### config.mk
export PLATFORM = ihp-sg13g2
export DESIGN_NAME = uart_rx_fifo_ctrl
export DESIGN_NICKNAME = d
export VERILOG_FILES = /design/src/rtl/uart_rx_fifo_ctrl.sv
export SDC_FILE = /design/constraint.sdc
export NUM_CORES = 1
export LEC_CHECK = 0
export BUFFER_PORTS_ARGS = -buffer_cell sg13g2_buf_4
export CAP_MARGIN = 25
export CORE_MARGIN = 20
export CORE_UTILIZATION = 30
export CTS_BUF_LIST = sg13g2_buf_4 sg13g2_buf_8
export CTS_CLUSTER_SIZE = 5
export DETAILED_ROUTE_END_ITERATION = 12
export PLACE_DENSITY = 0.52
export SYNTH_ARGS = -nofsm -noshare
export SYNTH_HDL_FRONTEND = slang
export SYNTH_SLANG_ARGS = --single-unit
### constraint.sdc
create_clock -name clk -period 5 [get_ports clk]
set_clock_uncertainty 0.1 [all_clocks]
set_input_delay 0.25 -clock clk [delete_from_list [all_inputs] [get_ports clk]]
set_output_delay 0.25 -clock clk [all_outputs]
set_load 0.02 [all_outputs]
### src/rtl/uart_rx_fifo_ctrl.sv
// uart_rx_fifo_ctrl: sequencer and buffer between the async UART receiver and
// the APB register file. It stages each received byte with its parity flag,
// attaches the framing flag at the end of the stop bit, and commits the entry
// to a DEPTH-deep first-word-fall-through FIFO. It also pulses the receiver's
// flag-clear inputs and raises the overflow, level and timeout interrupts.
// Optional feature: define RX_TIMEOUT_EN to build the inactivity timeout counter.
module uart_rx_fifo_ctrl #(
  parameter int unsigned DEPTH         = 16,
  parameter int unsigned ADDR_W        = 4,
  parameter int unsigned AFULL_LVL     = 12,
  parameter int unsigned TIMEOUT_TICKS = 320
) (
  input  logic              clk,
  input  logic              reset,
  input  logic              baud_clock,
  input  logic              fifo_write_n,
  input  logic [7:0]        rx_byte,
  input  logic              parity_err,
  input  logic              framing_error,
  input  logic              stop_strobe,
  input  logic              read_rx_byte,
  input  logic              flush,
  output logic              clear_parity,
  output logic              clear_framing_error,
  output logic [7:0]        rx_data,
  output logic              rx_perr,
  output logic              rx_ferr,
  output logic              receive_full,
  output logic              fifo_full,
  output logic              almost_full,
  output logic [ADDR_W:0]   count,
  output logic              overflow,
  output logic              timeout_irq,
  output logic              irq
);

  localparam logic [ADDR_W:0] DEPTH_C = (ADDR_W+1)'(DEPTH);
  localparam logic [ADDR_W:0] AFULL_C = (ADDR_W+1)'(AFULL_LVL);

  typedef enum logic {IDLE, WAIT_STOP} state_t;

  state_t state, state_next;

  logic              strobe;
  logic              stage;
  logic              commit;
  logic              commit_ferr;
  logic              stop_seen;
  logic              wr_en;
  logic              pop;
  logic              full_next;

  logic [7:0]        pend_data;
  logic              pend_perr;
  logic              pend_keep;

  logic [9:0]        mem [DEPTH];
  logic [ADDR_W-1:0] wr_ptr;
  logic [ADDR_W-1:0] rd_ptr;
  logic [ADDR_W-1:0] rd_ptr_next;
  logic [ADDR_W:0]   count_next;

  assign strobe = ~fifo_write_n;

  // State register
  always_ff @(posedge clk or posedge reset) begin
    if (reset) state <= IDLE;
    else       state <= state_next;
  end

  // Next-state logic; a write strobe always (re)enters WAIT_STOP
  always_comb begin
    state_next = state;
    if (flush) begin
      state_next = IDLE;
    end else begin
      unique case (state)
        IDLE:      if (strobe) state_next = WAIT_STOP;
        WAIT_STOP: begin
          if (strobe)           state_next = WAIT_STOP;
          else if (stop_strobe) state_next = IDLE;
        end
        default:   state_next = IDLE;
      endcase
    end
  end

  // FSM outputs: commit of the pending character, its framing flag, staging
  always_comb begin
    commit      = 1'b0;
    commit_ferr = 1'b0;
    stop_seen   = 1'b0;
    if (state == WAIT_STOP) begin
      if (stop_strobe) begin
        commit      = 1'b1;
        commit_ferr = framing_error;
        stop_seen   = 1'b1;
      end else if (strobe) begin
        // a new character arrived before the stop bit finished: frame is broken
        commit      = 1'b1;
        commit_ferr = 1'b1;
      end
    end
    stage = strobe & ~flush;
  end

  assign wr_en = commit & pend_keep & ~flush;
  assign pop   = read_rx_byte & (count != '0) & ~flush;

  // Occupancy and head pointer after this cycle's commit/pop
  always_comb begin
    count_next = count;
    unique case ({wr_en, pop})
      2'b10:   count_next = count + 1'b1;
      2'b01:   count_next = count - 1'b1;
      default: count_next = count;
    endcase
    rd_ptr_next = rd_ptr;
    if (pop) rd_ptr_next = rd_ptr + 1'b1;
  end

  // Full is judged after a same-cycle forced commit, so a later commit never hits a full FIFO
  assign full_next = (count_next == DEPTH_C);

  // Pending character register
  always_ff @(posedge clk or posedge reset) begin
    if (reset) begin
      pend_data <= '0;
      pend_perr <= 1'b0;
      pend_keep <= 1'b0;
    end else if (flush) begin
      pend_keep <= 1'b0;
    end else if (stage) begin
      pend_data <= rx_byte;
      pend_perr <= parity_err;
      pend_keep <= ~full_next;
    end else if (commit) begin
      pend_keep <= 1'b0;
    end
  end

  // One-clk clear pulses back to the receiver
  always_ff @(posedge clk or posedge reset) begin
    if (reset) begin
      clear_parity        <= 1'b0;
      clear_framing_error <= 1'b0;
    end else begin
      clear_parity        <= stage;
      clear_framing_error <= stop_seen & ~flush;
    end
  end

  // FIFO storage
  always_ff @(posedge clk) begin
    if (wr_en) mem[wr_ptr] <= {pend_data, pend_perr, commit_ferr};
  end

  // Pointers and occupancy
  always_ff @(posedge clk or posedge reset) begin
    if (reset) begin
      wr_ptr <= '0;
      rd_ptr <= '0;
      count  <= '0;
    end else if (flush) begin
      wr_ptr <= '0;
      rd_ptr <= '0;
      count  <= '0;
    end else begin
      if (wr_en) wr_ptr <= wr_ptr + 1'b1;
      rd_ptr <= rd_ptr_next;
      count  <= count_next;
    end
  end

  // Registered head entry; bypasses the entry being written when it becomes the head
  always_ff @(posedge clk or posedge reset) begin
    if (reset) begin
      {rx_data, rx_perr, rx_ferr} <= '0;
    end else if (flush || count_next == '0) begin
      {rx_data, rx_perr, rx_ferr} <= '0;
    end else if (wr_en && wr_ptr == rd_ptr_next) begin
      {rx_data, rx_perr, rx_ferr} <= {pend_data, pend_perr, commit_ferr};
    end else begin
      {rx_data, rx_perr, rx_ferr} <= mem[rd_ptr_next];
    end
  end

  // Sticky overflow: flush beats a set, a set beats a read clear
  always_ff @(posedge clk or posedge reset) begin
    if (reset)                  overflow <= 1'b0;
    else if (flush)             overflow <= 1'b0;
    else if (stage & full_next) overflow <= 1'b1;
    else if (read_rx_byte)      overflow <= 1'b0;
  end

`ifdef RX_TIMEOUT_EN
  localparam int unsigned TO_W = $clog2(TIMEOUT_TICKS + 1);
  localparam logic [TO_W-1:0] TO_LIM = TO_W'(TIMEOUT_TICKS);

  logic [TO_W-1:0] idle_cnt;

  // Inactivity counter in baud ticks while data waits in the FIFO
  always_ff @(posedge clk or posedge reset) begin
    if (reset)
      idle_cnt <= '0;
    else if (flush || wr_en || pop || count == '0)
      idle_cnt <= '0;
    else if (baud_clock && idle_cnt != TO_LIM)
      idle_cnt <= idle_cnt + 1'b1;
  end

  // Sticky timeout flag, released by a pop or flush
  always_ff @(posedge clk or posedge reset) begin
    if (reset)                 timeout_irq <= 1'b0;
    else if (flush || pop)     timeout_irq <= 1'b0;
    else if (idle_cnt == TO_LIM) timeout_irq <= 1'b1;
  end
`else
  logic [32:0] timeout_unused;
  assign timeout_unused = {baud_clock, TIMEOUT_TICKS};
  assign timeout_irq    = 1'b0;
`endif

  assign receive_full = (count != '0);
  assign fifo_full    = (count == DEPTH_C);
  assign almost_full  = (count >= AFULL_C);
  assign irq          = almost_full | overflow | timeout_irq |
                        (receive_full & (rx_perr | rx_ferr));

endmodule

After elaboration in Yosys (flattened, before gate mapping)
Memories as Yosys holds them, arrays and structs flattened. Index checks and enable logic that the tools add are counted. W data, S select, Z words.

$add $sub $neg: 4. Order comparisons: 1. Equality and inequality tests: 5. Mux-type cells: 31. Bitwise gates (word level): 15. Reductions and logical operators: 8.

Operators with widths (count): $mux W1 (22); $mux W4 (4); $mux W8 (2); $eq A5 B5 Y1 const B (2); $pmux W5 S2 (1); $add A4 B1 Y4 const B (2); $and A1 B1 Y1 (8); $reduce_bool A3 Y1 (2); $add A5 B1 Y5 const B (1); $ge A5 B4 Y1 const B (1); $logic_not A5 Y1 (1); $mux W5 (1); $reduce_bool A5 Y1 (1); $sub A5 B1 Y5 const B (1); $eq A4 B4 Y1 (1); $not A1 Y1 (4); $or A1 B1 Y1 (3); $eq A2 B1 Y1 const B (1); $eq A2 B2 Y1 const B (1); $pmux W1 S2 (1); $reduce_and A2 Y1 (1); $reduce_bool A2 Y1 (1); $logic_and A1 B1 Y1 (1); $logic_or A1 B1 Y1 (1).

Register bits: 37. Memory bits (writable): 160. Bits of input ports: 17. Logic and storage cells: 78. Memories kept: 1.

Memory list: mem (depth 16, width 10, read ports 1, clocked after Yosys merged registers in 0, write ports 1, line 57) `logic [9:0] mem [DEPTH];`.

Logic depth before layout (Yosys ltp)
Gate-level depths: netlist of run 1.

Word-level depth: 11. Gate-level depth with buffers: 14. Gate-level depth less buffers: 8.

Worst setup path after synthesis of run 1
No wires, ideal clock.

Path kind: register to register. Start point: reg count[2]. End point: reg rx_data[0]. Arrival: 1.691 ns. Required time: 4.781 ns. Setup slack: 3.090 ns. Stages on the path, launching flop included: 13. Cell sequence: dfrbpq_1 buf_8 or4_1 buf_4 o21ai_1 buf_4 xor2_1 buf_4 buf_4 mux4_1 a22oi_1 a21oi_1 a21o_1.

Cells in the longest elaborated chain, start to end: 8. Elaborated cells on any way between the ends: 16. Classes of those cells: 2 x add/sub; 3 x eq/ne; 4 x mux; 2 x bitwise; 4 x reduce/logical; 1 x memory.

Ends and longest elaborated chain: from (decl) (line 31) `output logic [ADDR_W:0] count,`; from (signal assigned) (line 171) `count <= count_next;`; parallel branches: the longest is 7 deep, another holds $mem_v2 Z16 W10; $mux W8 (*) (line 179) `end else if (flush || count_next == '0) begin`; to (signal assigned) (line 182) `{rx_data, rx_perr, rx_ferr} <= {pend_data, pend_perr, commit_ferr};`; to (signal assigned) (line 184) `{rx_data, rx_perr, rx_ferr} <= mem[rd_ptr_next];`; to (decl) (line 25) `output logic [7:0] rx_data,`.

Every way passes the cells marked *. A chain may end at the register's enable or synchronous reset.

Worst setup path in the final report of run 1
Start point: reg count[3]. End point: reg rx_data[0].

The elaborated chain is that of the path after synthesis.

==> results.md, run 1 <==
- Vias per cell: 5.991
- Post-DP Area: 19170 µm²
- Status: finished with violations
- Post-DP HPWL: 23920 µm
- Finished Layout Cells: 1017
- Design Area, Final: 20470 µm²
- Num CTS Buffers: 49
- Crit-path cells: or4_1 > o21ai_1 > xor2_1 > buf_1 > buf_1 > mux4_1 > a22oi_1 > a21oi_1 > a21o_1
- Clock transition at path regs: 30 ps
- Inst Count DP: 956
- Achievable Freq: 323.6 MHz
- Peak supply drop: 1.854 mV
- Worst r2r src: count[3]
- Slowest CP cell: xor2_1
- Die area: 80230 µm²
- Area leader, netlist: dfrbpq_1
- Antenna diodes: 0
- DR WL Metal3: 14570 µm
- Post-CTS sizing: 0
- WL Metal2: 17370 µm
- Number of I/O pins: 40
- WL/cell: 31.65 µm
- Synth top cells by count: 197 x dfrbpq_1, 180 x mux2_1, 59 x buf_1
- # rows: 63
- DRT iter0 DRCs: 223
- Least-Margin Pin Slew: 663.6 ps
- CTS tree: done
- Pre-antenna DRT Iters: 4
- Synth warnings: 1
- Clock Tree Buf Depth: 3
- Top_reg_cell synth: dfrbpq_1
- Core footprint: 57840 µm²
- GRT Overall Usage: 5.404%
- Largest net degree at the start of global routing: 17
- CP most frequent cell: buf_1
- Crit path max-delay family: buffers and inverters
- H-Tree Depth: 5
- Core Util, Final: 35.39%
- Top cell type's share of synthesized area: 54.37%
- Seq/Total Area, Yosys: 54.37%
- DRC: 0
- FILL cells: 3585
- Hold Vio Cnt, Final: 0
- Setup ws final: 1910 ps
- CP startpoint: count[3]
- Unrepaired setup endpoints after global routing: no
- Critical Path AT: 3180 ps
- Critical path buffers and inverters: 2
- Hold Crit Start: rx_byte[7]
- Failing checks: max-fanout violations
- Unique masters post-synth: 36
- Pwr dens: 201.5 nW/µm²
- Vias in the first global route: 6755
- Startpoint types: flip-flop
- Gate Count Post-Synth: 763
- Vias: 6093
- Gpl congestion: 0.4616
- Final TNS setup: 0 ps
- Max-slew headroom: 73.53%
- Global-route wire length before repair: 49360 µm
- Critical path class: reg -> reg
- Chip Width: 283.2 µm
- Max-fanout violation count: 1
- Die Span Y: 283.2 µm
- Post-Syn Area per Cell: 23.26 µm²
- Dominant cells by area after synthesis: dfrbpq_1 54%, mux2_1 18%, mux4_1 7.9%
- Number of port buffers: 37
- Max Cap Viol: 0
- Worst-Skew Late Latency: 310 ps
- Share of layout cells above drive strength 1: 8.948%
- Starting Density: 30.69%
- Post-route antenna net violation count: 0
- Crit Path Max Fanout: 8
- Crit path capture type: flip-flop
- CTS Sinks: 197
- Metal4 wire length: 209 µm
- Well Taps: 0
- Total wire length: 32190 µm
- Gr ovfl total: 0
- Clock root buffer: buf_8
- Yosys reg bits: 197
- Endpoints failing setup: 0
- Cell Area, Synth: 17750 µm²
- Worst Path Required: 5090 ps
- Dpl ws: 1857 ps
- Final worst-path cycle share: 61.80%
- Hold crit path type: in -> reg
- Final Critical Period: 3090 ps
- Antenna violations before repair: 0
- Area growth syn-to-layout: 15.33%
- Crit path largest cell delay: 530 ps
- Top-count cell post-synth: dfrbpq_1
- Slew Viols, Final: 0
- Final #Nets: 1031
- Pleak: 2450 nW
==> metrics by stage <==
step	total power (W)	hold slack, ps
floorplan	0.002838	192.8
detailed placement	0.002980	209.6
global route	0.004276	3.231
CTS	0.004157	6.556
finish	0.004125	36.37
global placement	0.002982	208.1
==> flip-flops by register name (all words and copies together) (netlist names), 4 cells and up <==
signal / count
count: 5
mem: 160
pend_data: 8
rd_ptr: 4
rx_data: 8
wr_ptr: 4
==> cell families after synthesis <==
kind of cell / synth area share [%]
and+or+nand+nor: 7.391
buffers and inverters: 5.091
AOI/OAI and AO/OA: 5.250
xor gates and xnor gates: 1.472
DFF: 54.37
muxes: 26.34
other: 0.08178
==> per-layer routing <==
metal | vias up | global-route usage [%] | part of all wire, %
Metal5 | - | 0 | 0.12
Metal4 | 3 | 0.06967 | 0.65
Metal1 | 3286 | - | -
Metal2 | 2760 | 12.89 | 54
Metal3 | 44 | 9.042 | 45
==> path summary, 6_finish.rpt <==
path / slack, ps / end / cells after the start
setup / recovery: 1910 / rx_data[0] / 9
hold / removal: 40 / pend_data[7] / 2
setup reg to reg: 1910 / rx_data[0] / 9
hold reg to reg: 210 / mem[10][5] / 1
max in group asynchronous: 4150 / pend_data[1] / 4
min in group asynchronous: 180 / rx_ferr / 2
==> report_power, final <==
part	switching, W	internal [W]
clock	0.000447	0.000721
sequential	0.0000394	0.00224
combinational	0.000309	0.000363
==> timing repair <==
action,4_1_cts,5_1_grt
setup buffers,0,0
hold buffers,4,3
endpoints found under the hold margin,6,3
==> layout make-up <==
| cell class | instances | area [µm²] | share of cell area [%] |
|---|---|---|---|
| multi-input cells | 471 | 7181 | 35.08 |
| flip-flops and latches | 197 | 9651 | 47.14 |
| inverters | 11 | 59.88 | 0.2925 |
| clock inverters | 5 | 27.22 | 0.1329 |
| repair buffers | 123 | 1228 | 6.000 |
| tie cells | 161 | 1168 | 5.708 |
| clock buffers | 49 | 1156 | 5.646 |
==> layout by cell type (no fill, tap or decap), types with 2 or more instances in the layout <==
cell	netlist	routed
a21o_1	18	18
a21oi_1	25	25
a221oi_1	10	10
a22oi_1	18	18
and2_1	12	12
and3_1	2	2
and4_1	2	2
buf_1	59	77
buf_2	3	2
buf_4	14	37
buf_8	4	49
dfrbpq_1	197	197
dlygate4sd3_1	0	7
inv_1	11	16
mux2_1	180	180
mux4_1	37	37
nand2_1	26	26
nand2b_1	7	7
nand3_1	7	7
nand4_1	8	8
nor2_1	41	41
nor2b_1	8	8
nor3_1	19	19
nor4_1	8	8
o21ai_1	15	15
or2_1	3	3
or4_1	2	2
tiehi	1	160
xnor2_1	10	10
xor2_1	8	8
No activity file was read; power rests on OpenSTA's default activity.
==> run 2, diff against run 1 <==
==> constraint.sdc (replaced) <==
create_clock -name clk -period 3.13 [get_ports clk]
set_clock_uncertainty 0.1 [all_clocks]
set_input_delay 0.1565 -clock clk [delete_from_list [all_inputs] [get_ports clk]]
set_output_delay 0.1565 -clock clk [all_outputs]
set_load 0.02 [all_outputs]
==> results.md, run 2 (synthesized netlist as in run 1, its figures left out) <==
- Gpl congestion: 0.4609 (-0.15%)
- Postcts setup bufs: 0 (unchanged)
- Clock transition at path regs: 30 ps (about the same)
- Max-slew headroom: 71.19% (-2.3 points)
- Final Critical Period: 2609 ps (-481.1 ps)
- Most flop-heavy register: mem
- Critical path class: reg -> reg
- Commonest non-fill, non-tap cell in the layout: dfrbpq_1
- Share of layout cells above drive strength 1: 9.640% (+0.69 points)
- R2R depth: 9 (unchanged)
- Peak supply drop: 3.634 mV (+96%)
- H-Tree Depth: 5 (unchanged)
- FILL cells: 3555 (-0.84%)
- Total wire length: 32490 µm (+0.92%)
- Reg2reg setup slack: 520 ps (-1390 ps)
- Critical Path AT: 2700 ps (-480 ps)
- Vias per cell: 5.972 (-0.32%)
- Final #Nets: 1041 (+0.97%)
- Hold Vio Cnt, Final: 0 (unchanged)
- Startpoint types: flip-flop
- Max Cap Viol: 0 (unchanged)
- Crit path capture type: flip-flop
- Worst Path Required: 3220 ps (-1870 ps)
- Core footprint: 57840 µm² (unchanged)
- Num CTS Buffers: 49 (unchanged)
- Final worst-path cycle share: 83.35% (+22 points)
- CTS tree: done
- Crit Path Max Fanout: 8 (unchanged)
- Core Util, Final: 35.62% (+0.23 points)
- Achievable Freq: 383.3 MHz (+18%)
- Commonest cells after routing, fill and taps aside: 197 x dfrbpq_1, 180 x mux2_1, 160 x tiehi
- GRT Overall Usage: 5.496% (+0.092 points)
- Die area: 80230 µm² (unchanged)
- Pleak: 2449 nW (about the same)
- Die Span Y: 283.2 µm (unchanged)
- Antenna diodes: 0 (unchanged)
- Min-Delay Endpoint: count[0]
- CP most frequent cell: buf_2
- Worst hold stages: 4 (+2)
- Area growth syn-to-layout: 16.08%
- CTS Sinks: 197 (unchanged)
- Worst-Skew Late Latency: 310 ps (about the same)
- Gr ovfl total: 0 (unchanged)
- WL/cell: 31.63 µm (about the same)
- Pre-antenna DRT Iters: 4 (unchanged)
- Unrepaired setup endpoints after global routing: no
- DRC: 0 (unchanged)
- Starting Density: 30.69% (unchanged)
- Post-route antenna net violation count: 0 (unchanged)
- Design Area, Final: 20600 µm² (+0.65%)
- Well Taps: 0 (unchanged)
- Status: finished with violations
- Slowest CP cell: xor2_1
- Post-DP Area: 19230 µm² (+0.26%)
- Chip Width: 283.2 µm (unchanged)
- DRT iter0 DRCs: 287 (+29%)
- Endpoints failing setup: 0 (unchanged)
- # rows: 63 (unchanged)
- Max-fanout violation count: 1 (unchanged)
- Crit path largest cell delay: 360 ps (-170 ps)
- Global-route wire length before repair: 50350 µm (+2.0%)
- Hold Worst Slack: 51.84 ps (+15.47 ps)
- Failing checks: max-fanout violations
- Clock root buffer: buf_8
- Vias in the first global route: 6886 (+1.9%)
- Least-Margin Pin Slew: 722.3 ps (+58.64 ps)
- Post-DP HPWL: 23900 µm (about the same)
- Number of port buffers: 37 (unchanged)
- Pwr dens: 319.6 nW/µm² (+59%)
- Crit-path cells: or4_1 > o21ai_1 > xor2_1 > buf_2 > buf_2 > mux4_1 > a22oi_1 > a21oi_1 > a21o_1
- Slew Viols, Final: 0 (unchanged)
- Largest net degree at the start of global routing: 17 (unchanged)
- Number of I/O pins: 40 (unchanged)
- Hold Crit Start: read_rx_byte
- Hold crit path type: in -> reg
- Vias: 6133 (+0.66%)
- Max reg flops: 160 (unchanged)
- Final TNS setup: 0 ps (unchanged)
- Antenna violations before repair: 0 (unchanged)
- Worst r2r src: count[3]
- Reg-to-reg endpoint: rx_data[0]
- Clock Tree Buf Depth: 3 (unchanged)
run 2: final cells by class:
cell class	instances	area [µm²]	area share [%]
inverter	11	59.88	0.2906
timing repair buffer	133	1361	6.604
tie	161	1168	5.671
sequential	197	9651	46.84
clock inverter	5	27.22	0.1321
clock buffer	49	1156	5.609
multi-input combinational	471	7181	34.85
run 2: how the worst max path moves through the flow:
stage	start	slack (ps)	end	cells past startpoint
6_report	count[3]	520	rx_data[0]	9
5_1_grt	count[3]	300	rx_data[0]	9
4_1_cts	count[3]	470	rx_data[0]	9
3_5_place_dp	count[3]	500	rx_data[0]	9
3_3_place_gp	count[3]	500	rx_data[0]	9
2_1_floorplan	count[2]	1220	rx_data[0]	12
run 2: stage by stage:
| step | setup slack [ps] | total power, W | cells |
|---|---|---|---|
| global placement | 503.1 | 0.004769 | 961 |
| CTS | 471.1 | 0.006646 | 1027 |
| global route | 302.4 | 0.006830 | 1027 |
| floorplan | 1220 | 0.004533 | 922 |
| finish | 521.3 | 0.006586 | 1027 |
| detailed placement | 496.4 | 0.004764 | 961 |
run 2: layer usage:
layer   global-route usage (%)  wire length (µm)  part of all wire (%)
Metal3                   9.169             14780                    45
Metal4                 0.04287               525                   1.6
Metal5                       0                 0                     0
Metal2                   13.18             17180                    53
run 2: worst max-delay path, delay by kind of cell (launching register included):
family,cells,cell delay [ps]
muxes,1,280
DFF,1,240
buffers and inverters,2,490
AOI/OAI and AO/OA,4,710
xor gates and xnor gates,1,360
and+or+nand+nor,1,310
run 2: power breakdown:
| group | switching (W) | internal, W |
|---|---|---|
| logic | 0.000490 | 0.000586 |
| registers | 0.0000643 | 0.00358 |
| clock network | 0.000708 | 0.00115 |
| total | 0.00126 | 0.00532 |
run 2: repair_timing:
item / CTS / global route
gates resized for setup: 0 / 0
hold endpoints to repair: 13 / 0
hold buffers: 12 / 0
==> run 3, diff against run 2 <==
--- a/config.mk
+++ b/config.mk
@@ -5,6 +5,7 @@
 export SDC_FILE = /design/constraint.sdc
 export NUM_CORES = 1
 export LEC_CHECK = 0
+export ABC_AREA = 1
 export BUFFER_PORTS_ARGS = -buffer_cell sg13g2_buf_4
 export CAP_MARGIN = 25
 export CORE_MARGIN = 20
@@ -12,7 +13,7 @@
 export CTS_BUF_LIST = sg13g2_buf_4 sg13g2_buf_8
 export CTS_CLUSTER_SIZE = 5
 export DETAILED_ROUTE_END_ITERATION = 12
-export PLACE_DENSITY = 0.52
+export PLACE_DENSITY = 0.54
 export SYNTH_ARGS = -nofsm -noshare
 export SYNTH_HDL_FRONTEND = slang
 export SYNTH_SLANG_ARGS = --single-unit
==> constraint.sdc (replaced) <==
create_clock -name clk -period 2.25 [get_ports clk]
set_clock_uncertainty 0.1 [all_clocks]
set_input_delay 0.1125 -clock clk [delete_from_list [all_inputs] [get_ports clk]]
set_output_delay 0.1125 -clock clk [all_outputs]
set_load 0.02 [all_outputs]
==> results.md, run 3 <==
- Global-route wire length before repair: 58900 µm (+17%)
- Clock Tree Buf Depth: 3 (unchanged)
- Endpoints failing setup: 0 (unchanged)
- Critical path class: in -> reg
- Pleak: 2363 nW (-3.5%)
- Setup ws final: 149.1 ps (-372.2 ps)
- Well Taps: 0 (unchanged)
- Vias in the first global route: 8716 (+27%)
- Dpl ws: 45.05 ps (-451.4 ps)
- Startpoint types: input pin
- CTS tree: done
- Critical path buffers and inverters: 4 (+2)
- DRC: 0 (unchanged)
- Share of layout cells above drive strength 1: 8.145% (-1.5 points)
- Crit path largest cell delay: 380 ps (+20 ps)
- Worst Path Required: 2340 ps (-880 ps)
- Crit path capture type: flip-flop
- Clock transition at path regs: 30 ps (about the same)
- Crit path max-delay family: simple AND/OR/NAND/NOR gates
- Max-slew headroom: 78.37% (+7.2 points)
- Psw: 0.001731 W (+37%)
- Max Cap Viol: 0 (unchanged)
- # rows: 63 (unchanged)
- Core footprint: 58070 µm² (+0.40%)
- Chip Width: 284.3 µm (+0.38%)
- Yosys reg bits: 197 (unchanged)
- Area leader, netlist: dfrbpq_1
- FILL cells: 3753 (+5.6%)
- Worst-Skew Late Latency: 310 ps (about the same)
- DRT iter0 DRCs: 344 (+20%)
- Largest net degree at the start of global routing: 17 (unchanged)
- Critical Path AT: 2190 ps (-510 ps)
- Starting Density: 30.84% (+0.15 points)
- Peak supply drop: 18.69 mV (+410%)
- Gpl congestion: 0.4663 (+1.2%)
- Area growth syn-to-layout: 21.47%
- Final worst-path cycle share: 93.37%
- Top_reg_cell synth: dfrbpq_1
- Gr ovfl total: 0 (unchanged)
- Slew Viols, Final: 0 (unchanged)
- Num CTS Buffers: 49 (unchanged)
- Failing checks: max-fanout violations
- Crit Path Max Fanout: 6 (-2)
- Antenna violations before repair: 0 (unchanged)
- Post-Syn Area per Cell: 14.79 µm² (-36%)
- Unique masters post-synth: 20 (-44%)
- Total wire length: 37940 µm (+17%)
- Max reg flops: 160 (unchanged)
- Vias: 8452 (+38%)
- Dominant cells by area after synthesis: dfrbpq_1 54%, nand2_1 15%, o21ai_1 10%
- Flop pwr share: 57.8% (+2.4 points)
- Hold Vio Cnt, Final: 0 (unchanged)
- Gate Count Post-Synth: 1211 (+59%)
- Die area: 80850 µm² (+0.77%)
- Antenna diodes: 0 (unchanged)
- Synth top cells by count: 371 x nand2_1, 197 x dfrbpq_1, 197 x o21ai_1
- Final Critical Period: 2101 ps
- Top-count cell post-synth: nand2_1
- Final #Nets: 1561 (+50%)
- Pre-antenna DRT Iters: 4 (unchanged)
- Clock root buffer: buf_8
- Least-Margin Pin Slew: 542.3 ps (-180.0 ps)
- Pwr dens: 398.9 nW/µm² (+25%)
- H-Tree Depth: 5 (unchanged)
- Vias per cell: 5.463 (-8.5%)
- Number of port buffers: 37 (unchanged)
- Status: finished with violations
- Final TNS setup: 0 ps (unchanged)
- Cell Area, Synth: 17910 µm² (+0.90%)
- Crit-path cells: dlygate4sd3_1 > buf_4 > inv_1 > nand2_1 > nand3_1 > nand2_2 > nor2_2 > nand2_1 > o21ai_1 > nand2_1 > nand3_1 > nand2_1 > nor2_1 > nand3_1 > nand2_1 > o21ai_1 > dlygate4sd3_1
- Achievable Freq: 476.0 MHz
- Power share of the clock group: 30.2% (+1.9 points)
- Slowest CP cell: dlygate4sd3_1
- Commonest non-fill, non-tap cell in the layout: nand2_1
- Post-route antenna net violation count: 0 (unchanged)
- Top cell type's share of synthesized area: 53.89% (-0.49 points)
- Synth warnings: 1 (unchanged)
- Post-DP HPWL: 28860 µm (+21%)
- Commonest cells after routing, fill and taps aside: 370 x nand2_1, 197 x o21ai_1, 197 x dfrbpq_1
- Max-fanout violation count: 1 (unchanged)
- Logic pwr share: 12.0% (-4.3 points)
- Seq/Total Area, Yosys: 53.89% (-0.49 points)
- Number of I/O pins: 40 (unchanged)
- WL/cell: 24.52 µm (-22%)
- GRT Overall Usage: 6.262% (+0.77 points)
- CTS Sinks: 197 (unchanged)
- Die Span Y: 284.3 µm (+0.38%)
- P_int: 0.006944 W (+31%)
- Sw Ratio: 19.95% (+0.77 points)
- Hold crit path type: in -> async
- CP most frequent cell: nand2_1
- Most flop-heavy register: mem
- Tot Pwr: 0.008677 W (+32%)
## run 3: changes by cell type after synthesis, sizes merged, moves of 13 or more
cell    before  now
nand2b       7   48
nand3b       1   14
mux4        37    0
nand3        7  118
a22oi       18    0
mux2       180    0
o21ai       15  197
nand2       27  375
a21o        18    0
inv         11   63
nor3        19    3
## run 3: kinds of logic (layout without fill, tap and decap cells)
logic type	count (synthesis)	after routing	synth area share [%]
AOI/OAI and AO/OA	224	224	11.35
xor gates and xnor gates	10	10	0.8105
buffers and inverters	153	330	6.048
DFF	197	197	53.89
other	2	161	0.08105
and+or+nand+nor	625	625	27.83
## run 3: final timing paths
check                       startpoint          to  slack [ps]  cells past startpoint
min in group clk                 flush   wr_ptr[1]          60                      4
min reg2reg                 mem[12][4]  mem[12][4]         190                      2
max                        stop_strobe   pend_keep         150                     17
min                              reset  rx_data[1]          40                      2
max reg2reg                   count[1]  rx_data[3]         170                     13
max in group asynchronous        reset  rx_data[6]        1520                      4
## run 3: timing repair
item,in CTS,in global routing
hold buffers,20,0
endpoints found under the setup margin,0,12
resized for setup,0,5
setup buffers,0,7
hold endpoints to repair,17,0
## run 3: power groups by stage
stage               registers (W)  logic, W  clock network [W]
finish                    0.00501   0.00104            0.00262
global route              0.00502   0.00116            0.00280
CTS                       0.00501   0.00103            0.00266
detailed placement        0.00506   0.00101                  0
global placement          0.00506   0.00101                  0
floorplan                 0.00507  0.000561                  0
## run 3: final cells by class
type	count	area [µm²]	area share, %
sequential	197	9651	44.36
clock buffer	49	1156	5.313
inverter	63	348.4	1.601
multi-input combinational	859	7165	32.94
tie	161	1168	5.371
timing repair buffer	213	2239	10.29
clock inverter	5	27.22	0.1251
## run 3: layer usage
metal	share of wire, %	GRT usage [%]	wire (µm)	up-vias
Metal1	-	-	-	4579
Metal2	53	14.68	19940	3762
Metal3	46	10.74	17490	111
Metal4	1.3	0	498	0
Metal5	0	0	0	-
## run 3: per-stage QoR
step | util (%) | instance area, µm² | hold WS [ps] | cells
4_1_cts | 37.33 | 21680 | 27.09 | 1540
3_3_place_gp | 34.73 | 20170 | 175.4 | 1466
5_1_grt | 37.46 | 21750 | 32.82 | 1547
6_report | 37.46 | 21750 | 43.14 | 1547
3_5_place_dp | 34.73 | 20170 | 178.7 | 1466
2_1_floorplan | - | 19060 | 111.9 | 1370
